**src/rtl/sccb_write_master_if.sv**
```systemverilog
// Request/status and open-drain bus bundle between the register sequencer and
// the SCCB write engine; slave is the engine side.
interface sccb_write_master_if;
  logic       start;
  logic [7:0] reg_addr;
  logic [7:0] reg_data;
  logic       sda_in;
  logic       busy;
  logic       done;
  logic       ack_err;
  logic       scl_oe;
  logic       sda_oe;

  modport master (
    output start, reg_addr, reg_data, sda_in,
    input  busy, done, ack_err, scl_oe, sda_oe
  );

  modport slave (
    input  start, reg_addr, reg_data, sda_in,
    output busy, done, ack_err, scl_oe, sda_oe
  );
endinterface

```
**src/rtl/sccb_write_master.sv**
```systemverilog
// SCCB 3-phase write engine: START, DEV_ADDR, reg_addr, reg_data (each with ACK
// slot), STOP, on open-drain enables. Every phase is four quarter-SCL periods.
module sccb_write_master #(
  parameter int         QTR_CYCLES = 60,
  parameter logic [7:0] DEV_ADDR   = 8'h42
) (
  input logic               i_xclk,
  input logic               i_reset,
  sccb_write_master_if.slave bus
);

  localparam int            CW      = (QTR_CYCLES > 2) ? $clog2(QTR_CYCLES) : 1;
  localparam logic [CW-1:0] CNT_MAX = CW'(QTR_CYCLES - 1);

  typedef enum logic [2:0] {
    S_IDLE  = 3'd0,
    S_START = 3'd1,
    S_BIT   = 3'd2,
    S_ACK   = 3'd3,
    S_STOP  = 3'd4,
    S_DONE  = 3'd5
  } state_t;

  state_t        r_state;
  logic [1:0]    r_qtr;
  logic [CW-1:0] r_cnt;
  logic [1:0]    r_byte_idx;
  logic [2:0]    r_bit_idx;
  logic [7:0]    r_addr;
  logic [7:0]    r_data;
  logic          r_ack_err;
  logic          r_busy;
  logic          r_done;
  logic          r_scl_oe;
  logic          r_sda_oe;

  state_t        w_state_nxt;
  logic [1:0]    w_qtr_nxt;
  logic [CW-1:0] w_cnt_nxt;
  logic [1:0]    w_byte_nxt;
  logic [2:0]    w_bit_nxt;
  logic          w_ack_err_nxt;
  logic          w_accept;
  logic          w_tick;
  logic          w_busy_nxt;
  logic          w_done_nxt;
  logic          w_scl_nxt;
  logic          w_sda_nxt;
  logic [7:0]    w_tx_byte;
  logic          w_tx_bit;

  assign w_tick = (r_cnt == CNT_MAX);

  // State register; bus outputs are registered from the next-state decode.
  always_ff @(posedge i_xclk) begin
    if (i_reset) begin
      r_state    <= S_IDLE;
      r_qtr      <= 2'd0;
      r_cnt      <= '0;
      r_byte_idx <= 2'd0;
      r_bit_idx  <= 3'd7;
      r_addr     <= 8'h00;
      r_data     <= 8'h00;
      r_ack_err  <= 1'b0;
      r_busy     <= 1'b0;
      r_done     <= 1'b0;
      r_scl_oe   <= 1'b0;
      r_sda_oe   <= 1'b0;
    end else begin
      r_state    <= w_state_nxt;
      r_qtr      <= w_qtr_nxt;
      r_cnt      <= w_cnt_nxt;
      r_byte_idx <= w_byte_nxt;
      r_bit_idx  <= w_bit_nxt;
      r_ack_err  <= w_ack_err_nxt;
      r_busy     <= w_busy_nxt;
      r_done     <= w_done_nxt;
      r_scl_oe   <= w_scl_nxt;
      r_sda_oe   <= w_sda_nxt;
      if (w_accept) begin
        r_addr <= bus.reg_addr;
        r_data <= bus.reg_data;
      end else begin
        r_addr <= r_addr;
        r_data <= r_data;
      end
    end
  end

  // Next-state: the 2-bit quarter index wraps 3->0 on its own at phase ends.
  always_comb begin
    w_state_nxt   = r_state;
    w_qtr_nxt     = r_qtr;
    w_byte_nxt    = r_byte_idx;
    w_bit_nxt     = r_bit_idx;
    w_ack_err_nxt = r_ack_err;
    w_accept      = 1'b0;
    w_cnt_nxt     = '0;

    if ((r_state == S_IDLE) || (r_state == S_DONE) || w_tick) begin
      w_cnt_nxt = '0;
    end else begin
      w_cnt_nxt = r_cnt + CW'(1);
    end

    case (r_state)
      S_IDLE: begin
        if (bus.start) begin
          w_accept      = 1'b1;
          w_state_nxt   = S_START;
          w_qtr_nxt     = 2'd0;
          w_byte_nxt    = 2'd0;
          w_bit_nxt     = 3'd7;
          w_ack_err_nxt = 1'b0;
        end else begin
          w_state_nxt = S_IDLE;
        end
      end
      S_START: begin
        if (w_tick) begin
          w_qtr_nxt = r_qtr + 2'd1;
          if (r_qtr == 2'd3) begin
            w_state_nxt = S_BIT;
          end else begin
            w_state_nxt = S_START;
          end
        end else begin
          w_state_nxt = S_START;
        end
      end
      S_BIT: begin
        if (w_tick && (r_qtr == 2'd3)) begin
          w_qtr_nxt = 2'd0;
          if (r_bit_idx == 3'd0) begin
            w_state_nxt = S_ACK;
          end else begin
            w_bit_nxt = r_bit_idx - 3'd1;
          end
        end else if (w_tick) begin
          w_qtr_nxt = r_qtr + 2'd1;
        end else begin
          w_state_nxt = S_BIT;
        end
      end
      S_ACK: begin
        // A set ack_err here can only come from this byte's slot: earlier NACKs aborted.
        if (w_tick && (r_qtr == 2'd2)) begin
          w_qtr_nxt = 2'd3;
          if (bus.sda_in) begin
            w_ack_err_nxt = 1'b1;
          end else begin
            w_ack_err_nxt = r_ack_err;
          end
        end else if (w_tick && (r_qtr == 2'd3)) begin
          w_qtr_nxt = 2'd0;
          if (r_ack_err || (r_byte_idx == 2'd2)) begin
            w_state_nxt = S_STOP;
          end else begin
            w_state_nxt = S_BIT;
            w_byte_nxt  = r_byte_idx + 2'd1;
            w_bit_nxt   = 3'd7;
          end
        end else if (w_tick) begin
          w_qtr_nxt = r_qtr + 2'd1;
        end else begin
          w_state_nxt = S_ACK;
        end
      end
      S_STOP: begin
        if (w_tick) begin
          w_qtr_nxt = r_qtr + 2'd1;
          if (r_qtr == 2'd3) begin
            w_state_nxt = S_DONE;
          end else begin
            w_state_nxt = S_STOP;
          end
        end else begin
          w_state_nxt = S_STOP;
        end
      end
      S_DONE: begin
        w_state_nxt = S_IDLE;
        w_qtr_nxt   = 2'd0;
      end
      default: begin
        w_state_nxt = S_IDLE;
        w_qtr_nxt   = 2'd0;
      end
    endcase
  end

  // Output decode from the upcoming state so the pins change with the state itself.
  always_comb begin
    w_busy_nxt = 1'b0;
    w_done_nxt = 1'b0;
    w_scl_nxt  = 1'b0;
    w_sda_nxt  = 1'b0;

    case (w_byte_nxt)
      2'd0:    w_tx_byte = DEV_ADDR;
      2'd1:    w_tx_byte = r_addr;
      default: w_tx_byte = r_data;
    endcase
    w_tx_bit = w_tx_byte[w_bit_nxt];

    case (w_state_nxt)
      S_IDLE: begin
        w_busy_nxt = 1'b0;
      end
      S_START: begin
        w_busy_nxt = 1'b1;
        w_sda_nxt  = (w_qtr_nxt != 2'd0);
      end
      S_BIT: begin
        w_busy_nxt = 1'b1;
        w_scl_nxt  = ~w_qtr_nxt[1];
        w_sda_nxt  = ~w_tx_bit;
      end
      S_ACK: begin
        w_busy_nxt = 1'b1;
        w_scl_nxt  = ~w_qtr_nxt[1];
      end
      S_STOP: begin
        w_busy_nxt = 1'b1;
        w_scl_nxt  = (w_qtr_nxt == 2'd0);
        w_sda_nxt  = ~w_qtr_nxt[1];
      end
      S_DONE: begin
        w_done_nxt = 1'b1;
      end
      default: begin
        w_busy_nxt = 1'b0;
      end
    endcase
  end

  assign bus.busy    = r_busy;
  assign bus.done    = r_done;
  assign bus.ack_err = r_ack_err;
  assign bus.scl_oe  = r_scl_oe;
  assign bus.sda_oe  = r_sda_oe;

endmodule

```
**src/flat_wrapper.sv**
```systemverilog
// flat-port wrapper written by rule: the top's interface ports become plain ports
module sccb_write_master_flat 
#(
  parameter int         QTR_CYCLES = 60,
  parameter logic [7:0] DEV_ADDR   = 8'h42
)
  (i_xclk, i_reset, bus_start, bus_reg_addr, bus_reg_data, bus_sda_in, bus_busy, bus_done, bus_ack_err, bus_scl_oe, bus_sda_oe);
  sccb_write_master_if bus_i ();
  input logic i_xclk;
  input logic i_reset;
  input wire logic [$bits(bus_i.start)-1:0] bus_start;
  input wire logic [$bits(bus_i.reg_addr)-1:0] bus_reg_addr;
  input wire logic [$bits(bus_i.reg_data)-1:0] bus_reg_data;
  input wire logic [$bits(bus_i.sda_in)-1:0] bus_sda_in;
  output wire logic [$bits(bus_i.busy)-1:0] bus_busy;
  output wire logic [$bits(bus_i.done)-1:0] bus_done;
  output wire logic [$bits(bus_i.ack_err)-1:0] bus_ack_err;
  output wire logic [$bits(bus_i.scl_oe)-1:0] bus_scl_oe;
  output wire logic [$bits(bus_i.sda_oe)-1:0] bus_sda_oe;
  assign bus_i.start = bus_start;
  assign bus_i.reg_addr = bus_reg_addr;
  assign bus_i.reg_data = bus_reg_data;
  assign bus_i.sda_in = bus_sda_in;
  assign bus_busy = bus_i.busy;
  assign bus_done = bus_i.done;
  assign bus_ack_err = bus_i.ack_err;
  assign bus_scl_oe = bus_i.scl_oe;
  assign bus_sda_oe = bus_i.sda_oe;
  sccb_write_master #(.QTR_CYCLES(QTR_CYCLES), .DEV_ADDR(DEV_ADDR)) u_core (.i_xclk(i_xclk), .i_reset(i_reset), .bus(bus_i));
endmodule
```
**config.mk**
```make
export PLATFORM = ihp-sg13g2
export DESIGN_NAME = sccb_write_master_flat
export DESIGN_NICKNAME = d
export VERILOG_FILES = /design/src/rtl/sccb_write_master_if.sv /design/src/rtl/sccb_write_master.sv /design/src/flat_wrapper.sv
export SDC_FILE = /design/constraint.sdc
export NUM_CORES = 1
export LEC_CHECK = 0
export BUFFER_PORTS_ARGS = -buffer_cell sg13g2_buf_1
export CAP_MARGIN = 10
export CORE_ASPECT_RATIO = 0.5
export CORE_MARGIN = 20
export CORE_UTILIZATION = 35
export DETAILED_ROUTE_END_ITERATION = 6
export GPL_TIMING_DRIVEN = 0
export PLACE_DENSITY_LB_ADDON = 0.15
export SYNTH_ARGS = -nofsm -noshare
export SYNTH_HDL_FRONTEND = slang
export SYNTH_SLANG_ARGS = --single-unit
```
**constraint.sdc**
```tcl
create_clock -name i_xclk -period 1.9 [get_ports i_xclk]
set_input_delay 0.285 -clock i_xclk [delete_from_list [all_inputs] [get_ports i_xclk]]
set_output_delay 0.285 -clock i_xclk [all_outputs]
set_load 0.05 [all_outputs]
```
-- Word-level counts from Yosys, hierarchy flattened
Cells that the tools add are included.
- register bits after elaboration: 37
- output and inout port bits: 5
- reduce and logical (&&, ||, !) cells: 16
- multiplexer cells: 43
- bitwise gates (word level): 2
- $lt $le $gt $ge: 1
- eq/ne operators: 18
- add/sub/neg operators: 4
- operator list (operator ; number):
    two-way mux 3 bit ; 13
    two-way mux 2 bit ; 10
    case mux 8 bit (2 select lines) ; 1
    case mux 3 bit (5 select lines) ; 1
    equality test 3 x 2 -> 1 bit (second input constant) ; 4
    equality test 3 bit (second input constant) ; 4
    two-way mux 1 bit ; 11
    case mux 3 bit (3 select lines) ; 1
    case mux 2 bit (4 select lines) ; 1
    adder 6 x 1 -> 6 bit (second input constant) ; 1
    equality test 2 bit (second input constant) ; 3
    equality test 3 x 1 -> 1 bit (second input constant) ; 2
    equality test 6 bit (second input constant) ; 1
    logical NOT 3 bit ; 2
    OR reduction 2 bit ; 3
    adder 2 x 1 -> 2 bit (second input constant) ; 2
    logical NOT 2 bit ; 2
    less-than comparator 3 x 4 -> 1 bit (second input constant) ; 1
    != test 2 bit (second input constant) ; 2
    case mux 1 bit (2 select lines) ; 2
    case mux 2 bit (2 select lines) ; 1
    AND reduction 4 bit ; 1
    nonzero test 2 bit ; 2
    OR reduction 4 bit ; 1
    other kinds (8) ; 12

-- Logic depth before layout (Yosys ltp)
Gate-level depths: netlist (run 1).
- depth in word-level cells: 12
- depth in mapped cells: 11
- mapped depth without buffers: 8

-- Worst setup path before layout (run 1)
OpenSTA, ideal clock, no wires.
- path type: register to register
- from: reg u_core.r_cnt[1]
- to: reg u_core.r_sda_oe, in the netlist u_core.bus.sda_oe
- arrival: 1380 ps
- setup time: 124 ps
- setup slack: 396 ps
- data required time: 1776 ps
- cell stages (with the launch flop): 10
- path buffers: 1
- path through: dfrbpq_1 -> nand4_1 -> buf_4 -> nor4_2 -> xnor2_1 -> o21ai_1 -> a21o_1 -> a21o_1 -> a221oi_1 -> or4_1
- word-level cells in the longest chain between the ends: 11
- ends and longest elaborated chain (what ; line ; text):
    start: declaration ; sccb_write_master.sv:26 ; logic [CW-1:0] r_cnt;
    start signal: assignment ; sccb_write_master.sv:72 ; r_cnt <= w_cnt_nxt;
    equality test 6 bit * ; sccb_write_master.sv:52 ; assign w_tick = (r_cnt == CNT_MAX);
    logical AND 1 bit ; sccb_write_master.sv:132, sccb_write_master.sv:154 ;
    two-way mux 2 bit ; sccb_write_master.sv:154 ; end else if (w_tick && (r_qtr == 2'd3)) begin
    two-way mux 2 bit ; sccb_write_master.sv:147 ; if (w_tick && (r_qtr == 2'd2)) begin
    case mux 2 bit (2 select lines) ; sccb_write_master.sv:106 ; case (r_state)
    equality test 2 x 1 -> 1 bit or logical NOT 2 bit (tied branches) ; sccb_write_master.sv:199 ; case (w_byte_nxt)
    case mux 8 bit (2 select lines) ; sccb_write_master.sv:199 ;
    binary-select mux 1 bit (select 3 bit) ; sccb_write_master.sv:204 ; w_tx_bit = w_tx_byte[w_bit_nxt];
    two-way mux 1 bit (not written as such) ; sccb_write_master.sv:204 ;
    NOT 1 bit ; sccb_write_master.sv:217 ; w_sda_nxt = ~w_tx_bit;
    case mux 1 bit (3 select lines) * ; sccb_write_master.sv:206 ; case (w_state_nxt)
    end signal: assignment ; sccb_write_master.sv:79 ; r_sda_oe <= w_sda_nxt;
    end: declaration ; sccb_write_master.sv:35 ; logic r_sda_oe;
Every way passes the cells marked *; elsewhere a longest branch is shown, timed or not. The select of a mux whose other input is x is not followed.
A chain may end at the register's enable or synchronous reset.

-- Worst setup path after layout (run 1)
- from: reg u_core.r_state[2]
- to: reg u_core.r_sda_oe, in the netlist u_core.bus.sda_oe
- word-level cells in the longest chain between the ends: 8
- ends and longest elaborated chain (what ; line ; text):
    start: declaration ; sccb_write_master.sv:24 ; state_t r_state;
    start signal: assignment ; sccb_write_master.sv:70 ; r_state <= w_state_nxt;
    equality test 3 x 2 -> 1 bit or logical NOT 3 bit (tied branches) ; sccb_write_master.sv:106 ;
    case mux 2 bit (2 select lines) ; sccb_write_master.sv:106 ;
    equality test 2 x 1 -> 1 bit or logical NOT 2 bit (tied branches) ; sccb_write_master.sv:199 ;
    case mux 8 bit (2 select lines) ; sccb_write_master.sv:199 ;
    binary-select mux 1 bit (select 3 bit) ; sccb_write_master.sv:204 ;
    two-way mux 1 bit (not written as such) ; sccb_write_master.sv:204 ;
    NOT 1 bit ; sccb_write_master.sv:217 ;
    case mux 1 bit (3 select lines) * ; sccb_write_master.sv:206 ;
Marked as above.

==> impl_metrics.yaml, run 1 <==
run_status:
  status: "finished clean"
route:
  via_count: 1902
  routed_via_density: 5.59
  routedWlPerCell_um: 21.9
  firstDrtPassIters: 4
  route.detailed.drc: 0
  ant_nets: 0
  totalWireLength_um: 7440
  drtIter0Drc: 89
clock_network:
  htree_levels: 3
  clock_sinks: 37
  cts_tree: "done"
  cts_hold_buf: 0
  cts.path.max_buffers: 2
  root_buffer: "buf_8"
  cts_buffers: 9
  clk_latency_ns: 0.17
  path_clk_slew_ns: 0.03
global_routing:
  antenna_found_initial: 0
  grt_util_all_layers_pct: 4.99
  grt_pass1_vias: 2040
  grt_max_degree: 9
  overflow: 0
  grt_pass1_wl_um: 12200
sta:
  max_slew_margin_pct: 88.4
  max_freq_mhz: 545
  drv_fanout: 0
  finalCritPeriodShare_pct: 96.5
  hold_slack_ns: 0.280
  period_minus_slack_ns: 1.83
  slew_violations: 0
  fin_ws_ns: 0.0661
  clock_skew_ns: 0.00300
  setup_viol: 0
  hold_violations: 0
  worst_slew_pin_slew_ns: 0.291
critical_path:
  path_max_fanout: 8
  cp.required_ns: 1.95
  crit_chain: "buf_8, buf_2, nand3b_1, buf_1, or4_1, mux2_1, and2_1, a21o_1, a21o_1, a221oi_1, or4_1"
  cp_slowest_cell: "mux2_1"
  crit_path_max_incr_delay_ns: 0.21
  end_kind: "flop"
  cp-start-kind: "flop"
  r2r_cells: 11
  path_class: "flop to flop"
  worstPathArrival_ns: 1.89
yosys:
  syn_inst: 249
  synthMostInstantiatedCell: "nand2_1"
  ys_types: 33
  ys_top_cells_by_area: "dfrbpq_1 (47%), nand2_1 (7.5%), a21oi_1 (6.6%), nor2_1 (3.8%), xnor2_1 (2.6%)"
  ys_seq_elements: 37
  synth_top_cell_area_share_pct: 47.0
  yosysTopAreaCell: "dfrbpq_1"
  syn_area_per_cell_um2: 15.5
  synthTopCellsByCount: "nand2_1 (40), dfrbpq_1 (37), a21oi_1 (28), nor2_1 (20), inv_1 (14)"
  syn_area_mm2: 0.00386
  ys_seq_area_share_pct: 47.0
  synth_warnings: 1
  synth_top_flop_cell: "dfrbpq_1"
pwr:
  p_per_area_mw_per_mm2: 374
  switching_share_pct: 16.3
  intPower_mw: 1.47
  p_seq_share_pct: 62.1
  p_switching_mw: 0.286
  ir_drop_v: 0.00416
  combPwrFrac_pct: 5.7
  leakagePower_nw: 350
  clkPwrFrac_pct: 32.2
die:
  die_y_um: 114
  rows: 18
  start_util_pct: 38.2
  tapCellCount: 0
  die_width_um: 189
  io_pins: 25
  core_mm2: 0.0101
  die_area_mm2: 0.0215
place:
  gp_congestion: 0.503
  dp.final_hpwl_um: 5740
  numPortBuffers: 24
  placed_cell_area_mm2: 0.00435
  place_ws_ns: -0.146
hold_path:
  hold_depth: 3
  hold_class: "input pin to flop"
layout:
  final_area_mm2: 0.00468
  nFillCells: 637
  fin_nets: 359
  drive_gt1_share_pct: 8.82
  n_antenna_cell: 0
  post-route-util_pct: 46.4
  syn_to_final_growth_pct: 21.3
flow_run:
  timing.max_cap.violations: 0
## final cells by class
cell class	instances	area [µm²]	share of cell area [%]
multi-input cells	186	1850	39.6
flip-flops and latches	37	1810	38.7
plain buffers	11	114	2.44
repair buffers	43	328	7.01
inverters	14	76.2	1.63
clock inverters	3	16.3	0.349
clock buffers	9	212	4.53
tie cells	37	269	5.73
## path summary, 6_finish.rpt
kind / from / endpoint / slack, ns
max: u_core.r_state[2]$_SDFF_PP0_ / u_core.bus.sda_oe$_SDFF_PP0_ / 0.07
min: bus_reg_addr[4] / u_core.r_addr[4]$_SDFFE_PP0P_ / 0.28
max reg2reg: u_core.r_state[2]$_SDFF_PP0_ / u_core.bus.sda_oe$_SDFF_PP0_ / 0.07
min reg2reg: u_core.r_data[1]$_SDFFE_PP0P_ / u_core.r_data[1]$_SDFFE_PP0P_ / 0.30
## stage by stage
| step | TNS (ns) | std cells | power, mW |
|---|---|---|---|
| floorplan | 0 | 285 | 1.16 |
| global placement | 0 | 309 | 1.19 |
| detailed placement | -0.146 | 317 | 1.19 |
| CTS | 0 | 338 | 1.77 |
| global route | -0.0250 | 340 | 1.82 |
| finish | 0 | 340 | 1.75 |
## power by group through the flow
stage	clock network (mW)	logic, mW	registers, mW
2_1_floorplan	0	0.0595	1.10
3_3_place_gp	0	0.0891	1.10
3_5_place_dp	0	0.0956	1.10
4_1_cts	0.586	0.0973	1.09
5_1_grt	0.612	0.114	1.09
6_report	0.565	0.0994	1.09
## routing by layer
metal	share of wire, %	vias to the layer above	track usage (%)	wire, µm
Metal5	0	-	0	0
Metal4	2.3	0	0.0437	173
Metal2	49	825	11.5	3640
Metal3	49	46	8.83	3620
Metal1	-	1031	-	-
## cell usage in the layout, fill, tap and decap left out, drive strengths merged
cell type | netlist | final
or4 | 4 | 4
nand2 | 42 | 42
or2 | 1 | 1
nand3b | 4 | 4
nand4 | 5 | 5
mux2 | 3 | 3
inv | 14 | 17
nand2b | 10 | 10
xor2 | 3 | 3
a221oi | 6 | 6
nor2b | 9 | 9
tiehi | 1 | 37
and2 | 4 | 4
buf | 11 | 63
dfrbpq | 37 | 37
nor4 | 4 | 4
nor3 | 11 | 11
or3 | 2 | 2
and4 | 2 | 2
a21o | 5 | 5
a21oi | 28 | 28
o21ai | 6 | 6
xnor2 | 7 | 7
nor2 | 20 | 20
a22oi | 3 | 3
nand3 | 7 | 7
## registers in the layout (all words and copies together), names as in the netlist, 2 cells and up
name	flops
u_core.r_qtr	2
u_core.r_addr	8
u_core.r_data	8
u_core.r_cnt	6
u_core.r_bit_idx	3
u_core.r_state	3
u_core.r_byte_idx	2
## critical path: cells and delay by family (launching register included)
| family | cells | cell delay, ns |
|---|---|---|
| compound gates | 3 | 0.39 |
| mux | 1 | 0.21 |
| simple gates | 4 | 0.64 |
| buf+inv | 3 | 0.30 |
| flops | 1 | 0.18 |
## logic make-up after synthesis
| kind of cell | synth area share [%] |
|---|---|
| and+or+nand+nor | 30.1 |
| AOI/OAI and AO/OA | 12.7 |
| DFF | 47.0 |
| buffers and inverters | 4.80 |
| xor gates and xnor gates | 3.76 |
| muxes | 1.41 |
| other | 0.188 |
## what timing repair did
item,CTS,global route
pin swaps,2,0
setup buffers,9,2
setup endpoints to repair,1,1
resized for setup,1,4
(Power assumes the default switching activity.)
==> run 2: changes to the inputs <==
--- a/config.mk
+++ b/config.mk
@@ -13,6 +13,8 @@
 export DETAILED_ROUTE_END_ITERATION = 6
 export GPL_TIMING_DRIVEN = 0
 export PLACE_DENSITY_LB_ADDON = 0.15
+export RECOVER_POWER = 50
+export SETUP_SLACK_MARGIN = 0.2
 export SYNTH_ARGS = -nofsm -noshare
 export SYNTH_HDL_FRONTEND = slang
 export SYNTH_SLANG_ARGS = --single-unit
==> constraint.sdc (replaced) <==
create_clock -name i_xclk -period 1.9 [get_ports i_xclk]
set_input_delay 0.285 -clock i_xclk [delete_from_list [all_inputs] [get_ports i_xclk]]
set_output_delay 0.285 -clock i_xclk [all_outputs]
set_load 0.005 [all_outputs]
==> impl_metrics.yaml, run 2 (same netlist as run 1, synthesis figures left out) <==
clock_network:
  path_clk_slew_ns: 0.03
  cts.path.max_buffers: 2
  htree_levels: 3
  root_buffer: "buf_8"
  cts_buffers: 9
  clk_latency_ns: 0.17
  cts_tree: "done"
  clock_sinks: 37
global_routing:
  grt_pass1_wl_um: 12600
  grt_pass1_vias: 2099
  grt_max_degree: 9
  grt_util_all_layers_pct: 5.18
  overflow: 0
  antenna_found_initial: 0
critical_path:
  crit_end: "u_core.bus.sda_oe$_SDFF_PP0_"
  worstPathArrival_ns: 1.75
  startpoint: "u_core.r_cnt[4]$_SDFF_PP0_"
  cp.required_ns: 1.95
  path_max_fanout: 8
  cp-start-kind: "flop"
  r2r_slack_ns: 0.20
  path_class: "flop to flop"
  r2r_cells: 12
  reg2reg_to: "u_core.bus.sda_oe$_SDFF_PP0_"
  end_kind: "flop"
  r2r_start: "u_core.r_cnt[4]$_SDFF_PP0_"
place:
  place_ws_ns: -0.146
  numPortBuffers: 24
  placed_cell_area_mm2: 0.00435
  dp.final_hpwl_um: 5740
  gp_congestion: 0.503
die:
  die_width_um: 189
  start_util_pct: 38.2
  core_mm2: 0.0101
  die_y_um: 114
  tapCellCount: 0
  rows: 18
  die_area_mm2: 0.0215
  io_pins: 25
flow_run:
  timing.max_cap.violations: 0
sta:
  period_minus_slack_ns: 1.70
  finalCritPeriodShare_pct: 89.3
  slew_violations: 0
  max_slew_margin_pct: 85.5
  max_freq_mhz: 589
  drv_fanout: 0
  fin_ws_ns: 0.203
  hold_violations: 0
  setup_viol: 0
  clock_skew_ns: 0.00291
  worst_slew_pin_slew_ns: 0.364
  grt_setup_unrepaired: "true"
route:
  drtIter0Drc: 82
  totalWireLength_um: 8100
  routedWlPerCell_um: 21.6
  route.detailed.drc: 0
  routed_via_density: 5.40
  via_count: 2019
  firstDrtPassIters: 4
  ant_nets: 0
layout:
  nFillCells: 609
  final_common_cell: "buf_1"
  reg_top3: "u_core.r_addr (8), u_core.r_data (8), u_core.r_cnt (6)"
  drive_gt1_share_pct: 11.5
  syn_to_final_growth_pct: 32.4
  n_antenna_cell: 0
  final_area_mm2: 0.00511
  multiInputGateArea_mm2: 0.00187
  regArea_mm2: 0.00182
  layout_common_cells: "buf_1 (72), nand2_1 (41), tiehi (37)"
  fin_nets: 393
pwr:
  p_per_area_mw_per_mm2: 346
  finalPower_mw: 1.77
  ir_drop_v: 0.00631
  leakagePower_nw: 333
hold_path:
  hold_class: "input pin to flop"
run_status:
  status: "finished clean"
[run 2: changes by cell type in the layout (fill, tap and decap cells not counted), moves of 2 or more]
cell / change
buf_1: +29
buf_8: +6
dfrbpq_1: -4
dfrbpq_2: +4
a21oi_1: -2
a21oi_2: +2
buf_16: +2
buf_4: -2
[run 2: routing by layer]
layer / track usage [%] / routed length (µm) / vias to the layer above
Metal1: - / - / 1100
Metal2: 12.2 / 4110 / 875
Metal3: 8.94 / 3780 / 44
Metal4: 0.0219 / 208 / 0
Metal5: 0 / 0 / -
[run 2: repair_timing]
item                                    in CTS  in global routing
setup buffers                               22                 23
gates resized for setup                     12                 18
hold buffers                                 0                  0
pin swaps                                    5                 11
endpoints found under the setup margin       2                  2
[run 2: critical path, cell delays in order (launching register included)]
cell and delay [ns]:
dfrbpq_1 0.19, nand4_1 0.13, buf_4 0.13, or3_1 0.13, buf_1 0.13, nor3_2 0.12
a221oi_1 0.10, buf_2 0.11, buf_2 0.08, buf_1 0.07, nor2b_2 0.08, and4_1 0.09
or4_1 0.20
[run 2: final cells by class]
cell class	instances	share of cell area, %
timing repair buffer	77	13.9
buffer	11	2.66
multi-input combinational	186	36.6
tie	37	5.26
clock inverter	3	0.320
sequential	37	35.6
clock buffer	9	4.15
inverter	14	1.49
[run 2: metrics by stage]
stage	setup TNS, ns	util, %	hold WS, ns	std cells
2_1_floorplan	0	-	0.277	285
3_3_place_gp	0	42.6	0.289	309
3_5_place_dp	-0.146	43.1	0.299	317
4_1_cts	0	47.9	0.264	351
5_1_grt	0	50.6	0.272	374
6_report	0	50.6	0.279	374
[run 2: worst min-delay path by stage]
stage	slack, ns	depth (start not counted)	start	endpoint
after global placement	0.29	2	u_core.r_data[6]$_SDFFE_PP0P_	u_core.r_data[6]$_SDFFE_PP0P_
final	0.28	3	bus_reg_addr[3]	u_core.r_addr[3]$_SDFFE_PP0P_
after CTS	0.26	3	bus_reg_addr[3]	u_core.r_addr[3]$_SDFFE_PP0P_
after floorplan	0.28	2	u_core.r_addr[4]$_SDFFE_PP0P_	u_core.r_addr[4]$_SDFFE_PP0P_
after global routing	0.27	3	bus_reg_addr[2]	u_core.r_addr[2]$_SDFFE_PP0P_
after detailed placement	0.30	2	u_core.r_data[1]$_SDFFE_PP0P_	u_core.r_data[1]$_SDFFE_PP0P_
[run 2: power breakdown]
group,total (mW),internal [mW],switching (mW)
combinational,0.116,0.0516,0.0642
clock,0.564,0.352,0.212
sequential,1.09,1.08,0.0111
==> run 3: changes to the inputs <==
--- a/config.mk
+++ b/config.mk
@@ -9,7 +9,7 @@
 export CAP_MARGIN = 10
 export CORE_ASPECT_RATIO = 0.5
 export CORE_MARGIN = 20
-export CORE_UTILIZATION = 35
+export CORE_UTILIZATION = 40
 export DETAILED_ROUTE_END_ITERATION = 6
 export GPL_TIMING_DRIVEN = 0
 export PLACE_DENSITY_LB_ADDON = 0.15
==> impl_metrics.yaml, run 3 (same netlist as run 1, synthesis figures left out) <==
sta:
  finalCritPeriodShare_pct: 88.5
  max_freq_mhz: 595
  fin_ws_ns: 0.219
  slew_violations: 0
  hold_violations: 0
  clock_skew_ns: 0.00417
  period_minus_slack_ns: 1.68
  max_slew_margin_pct: 90.6
  grt_setup_unrepaired: "true"
  setup_viol: 0
  tns_ns: 0
  drv_fanout: 0
  worst_slew_pin_slew_ns: 0.236
layout:
  syn_to_final_growth_pct: 28.2
  layout_common_cells: "buf_1 (55), nand2_1 (40), tiehi (37)"
  nFillCells: 525
  fin_nets: 374
  reg_top3: "u_core.r_addr (8), u_core.r_data (8), u_core.r_cnt (6)"
  fin_cells: 355
  drive_gt1_share_pct: 11.0
  final_area_mm2: 0.00495
  n_antenna_cell: 0
  final_common_cell: "buf_1"
die:
  die_width_um: 179
  die_area_mm2: 0.0196
  start_util_pct: 43.3
  rows: 17
  io_pins: 25
  core_mm2: 0.00891
  die_y_um: 109
  tapCellCount: 0
run_status:
  status: "finished clean"
critical_path:
  cp_slowest_cell: "or4_1"
  r2r_start: "u_core.r_cnt[0]$_SDFF_PP0_"
  cp.required_ns: 1.95
  r2r_slack_ns: 0.22
  cp-start-kind: "flop"
  end_kind: "flop"
  crit_chain: "nand4_1, buf_4, buf_8, nor3_1, a21o_1, buf_8, nor3_2, buf_8, buf_8, a221oi_1, nor2b_1, and4_1, or4_1"
  cpMostUsedCell: "buf_8"
  path_max_fanout: 8
  crit_path_max_incr_delay_ns: 0.21
  r2r_cells: 13
  path_class: "flop to flop"
  startpoint: "u_core.r_cnt[0]$_SDFF_PP0_"
  worstPathArrival_ns: 1.73
clock_network:
  cts_tree: "done"
  htree_levels: 3
  cts_buffers: 9
  clk_latency_ns: 0.17
  root_buffer: "buf_8"
  path_clk_slew_ns: 0.03
  cts.path.max_buffers: 2
  cts_hold_buf: 0
  clock_sinks: 37
route:
  wl_metal3_um: 3600
  routedWlPerCell_um: 21.8
  ant_nets: 0
  route.detailed.drc: 0
  wl_metal2_um: 3960
  routed_via_density: 5.60
  totalWireLength_um: 7750
  via_count: 1989
  dr_wl_metal4_um: 189
  firstDrtPassIters: 4
  drtIter0Drc: 126
place:
  place_ws_ns: -0.138
  dpl.cell_count: 317
  numPortBuffers: 24
  gp_congestion: 0.497
  dp.final_hpwl_um: 5650
  placed_cell_area_mm2: 0.00435
pwr:
  finalPower_mw: 1.77
  switching_share_pct: 16.3
  ir_drop_v: 0.00405
  p_per_area_mw_per_mm2: 357
  leakagePower_nw: 268
  p_switching_mw: 0.288
  p_seq_share_pct: 61.7
  intPower_mw: 1.48
  clkPwrFrac_pct: 32.1
  combPwrFrac_pct: 6.3
global_routing:
  grt_util_all_layers_pct: 5.61
  grt_max_degree: 9
  grt_pass1_wl_um: 12500
  grt_pass1_vias: 2079
  overflow: 0
  antenna_found_initial: 0
hold_path:
  hp-start: "u_core.r_cnt[0]$_SDFF_PP0_"
  hold_depth: 1
  hold_class: "flop to flop"
flow_run:
  timing.max_cap.violations: 0
==> run 3: final cells by class <==
| class | instances | area, µm² | area share (%) |
|---|---|---|---|
| multi-input cells | 186 | 1860 | 37.6 |
| flip-flops and latches | 37 | 1820 | 36.8 |
| repair buffers | 58 | 552 | 11.1 |
| tie cells | 37 | 269 | 5.43 |
| clock buffers | 9 | 212 | 4.29 |
| plain buffers | 11 | 143 | 2.90 |
| inverters | 14 | 76.2 | 1.54 |
| clock inverters | 3 | 16.3 | 0.330 |
==> run 3: repair_timing <==
action | CTS | global route
endpoints found under the hold margin | 0 | 0
setup buffers | 14 | 12
endpoints found under the setup margin | 2 | 1
gates resized for setup | 9 | 18
pin swaps | 5 | 10
==> run 3: worst max-delay path: cells and delay by family, from the launching register on <==
kind	cells	cell delay [ns]
and+or+nand+nor	6	0.68
DFF	1	0.20
AOI/OAI and AO/OA	2	0.25
buffers and inverters	5	0.45
==> run 3: path summary, 6_finish.rpt <==
path                                        to
hold / removal      u_core.r_cnt[0]$_SDFF_PP0_
setup reg to reg  u_core.bus.sda_oe$_SDFF_PP0_
hold reg to reg     u_core.r_cnt[0]$_SDFF_PP0_
setup / recovery  u_core.bus.sda_oe$_SDFF_PP0_
==> run 3: per-stage QoR <==
step	util, %	hold slack [ns]
5_1_grt	55.5	0.268
4_1_cts	53.6	0.271
2_1_floorplan	-	0.277
3_3_place_gp	48.2	0.288
3_5_place_dp	48.8	0.296
6_report	55.5	0.268
==> run 3: power by group through the flow <==
stage	registers (mW)	clock network [mW]	logic, mW
global route	1.09	0.620	0.124
finish	1.09	0.567	0.111
floorplan	1.09	0	0.0595
global placement	1.10	0	0.0854
CTS	1.09	0.581	0.103
detailed placement	1.10	0	0.0924
==> run 3: metal layers <==
| metal | part of all wire, % | vias up | GRT usage (%) |
|---|---|---|---|
| Metal1 | - | 1060 | - |
| Metal2 | 51 | 892 | 13.2 |
| Metal3 | 46 | 37 | 9.59 |
| Metal4 | 2.4 | 0 | 0 |
| Metal5 | 0 | - | 0 |
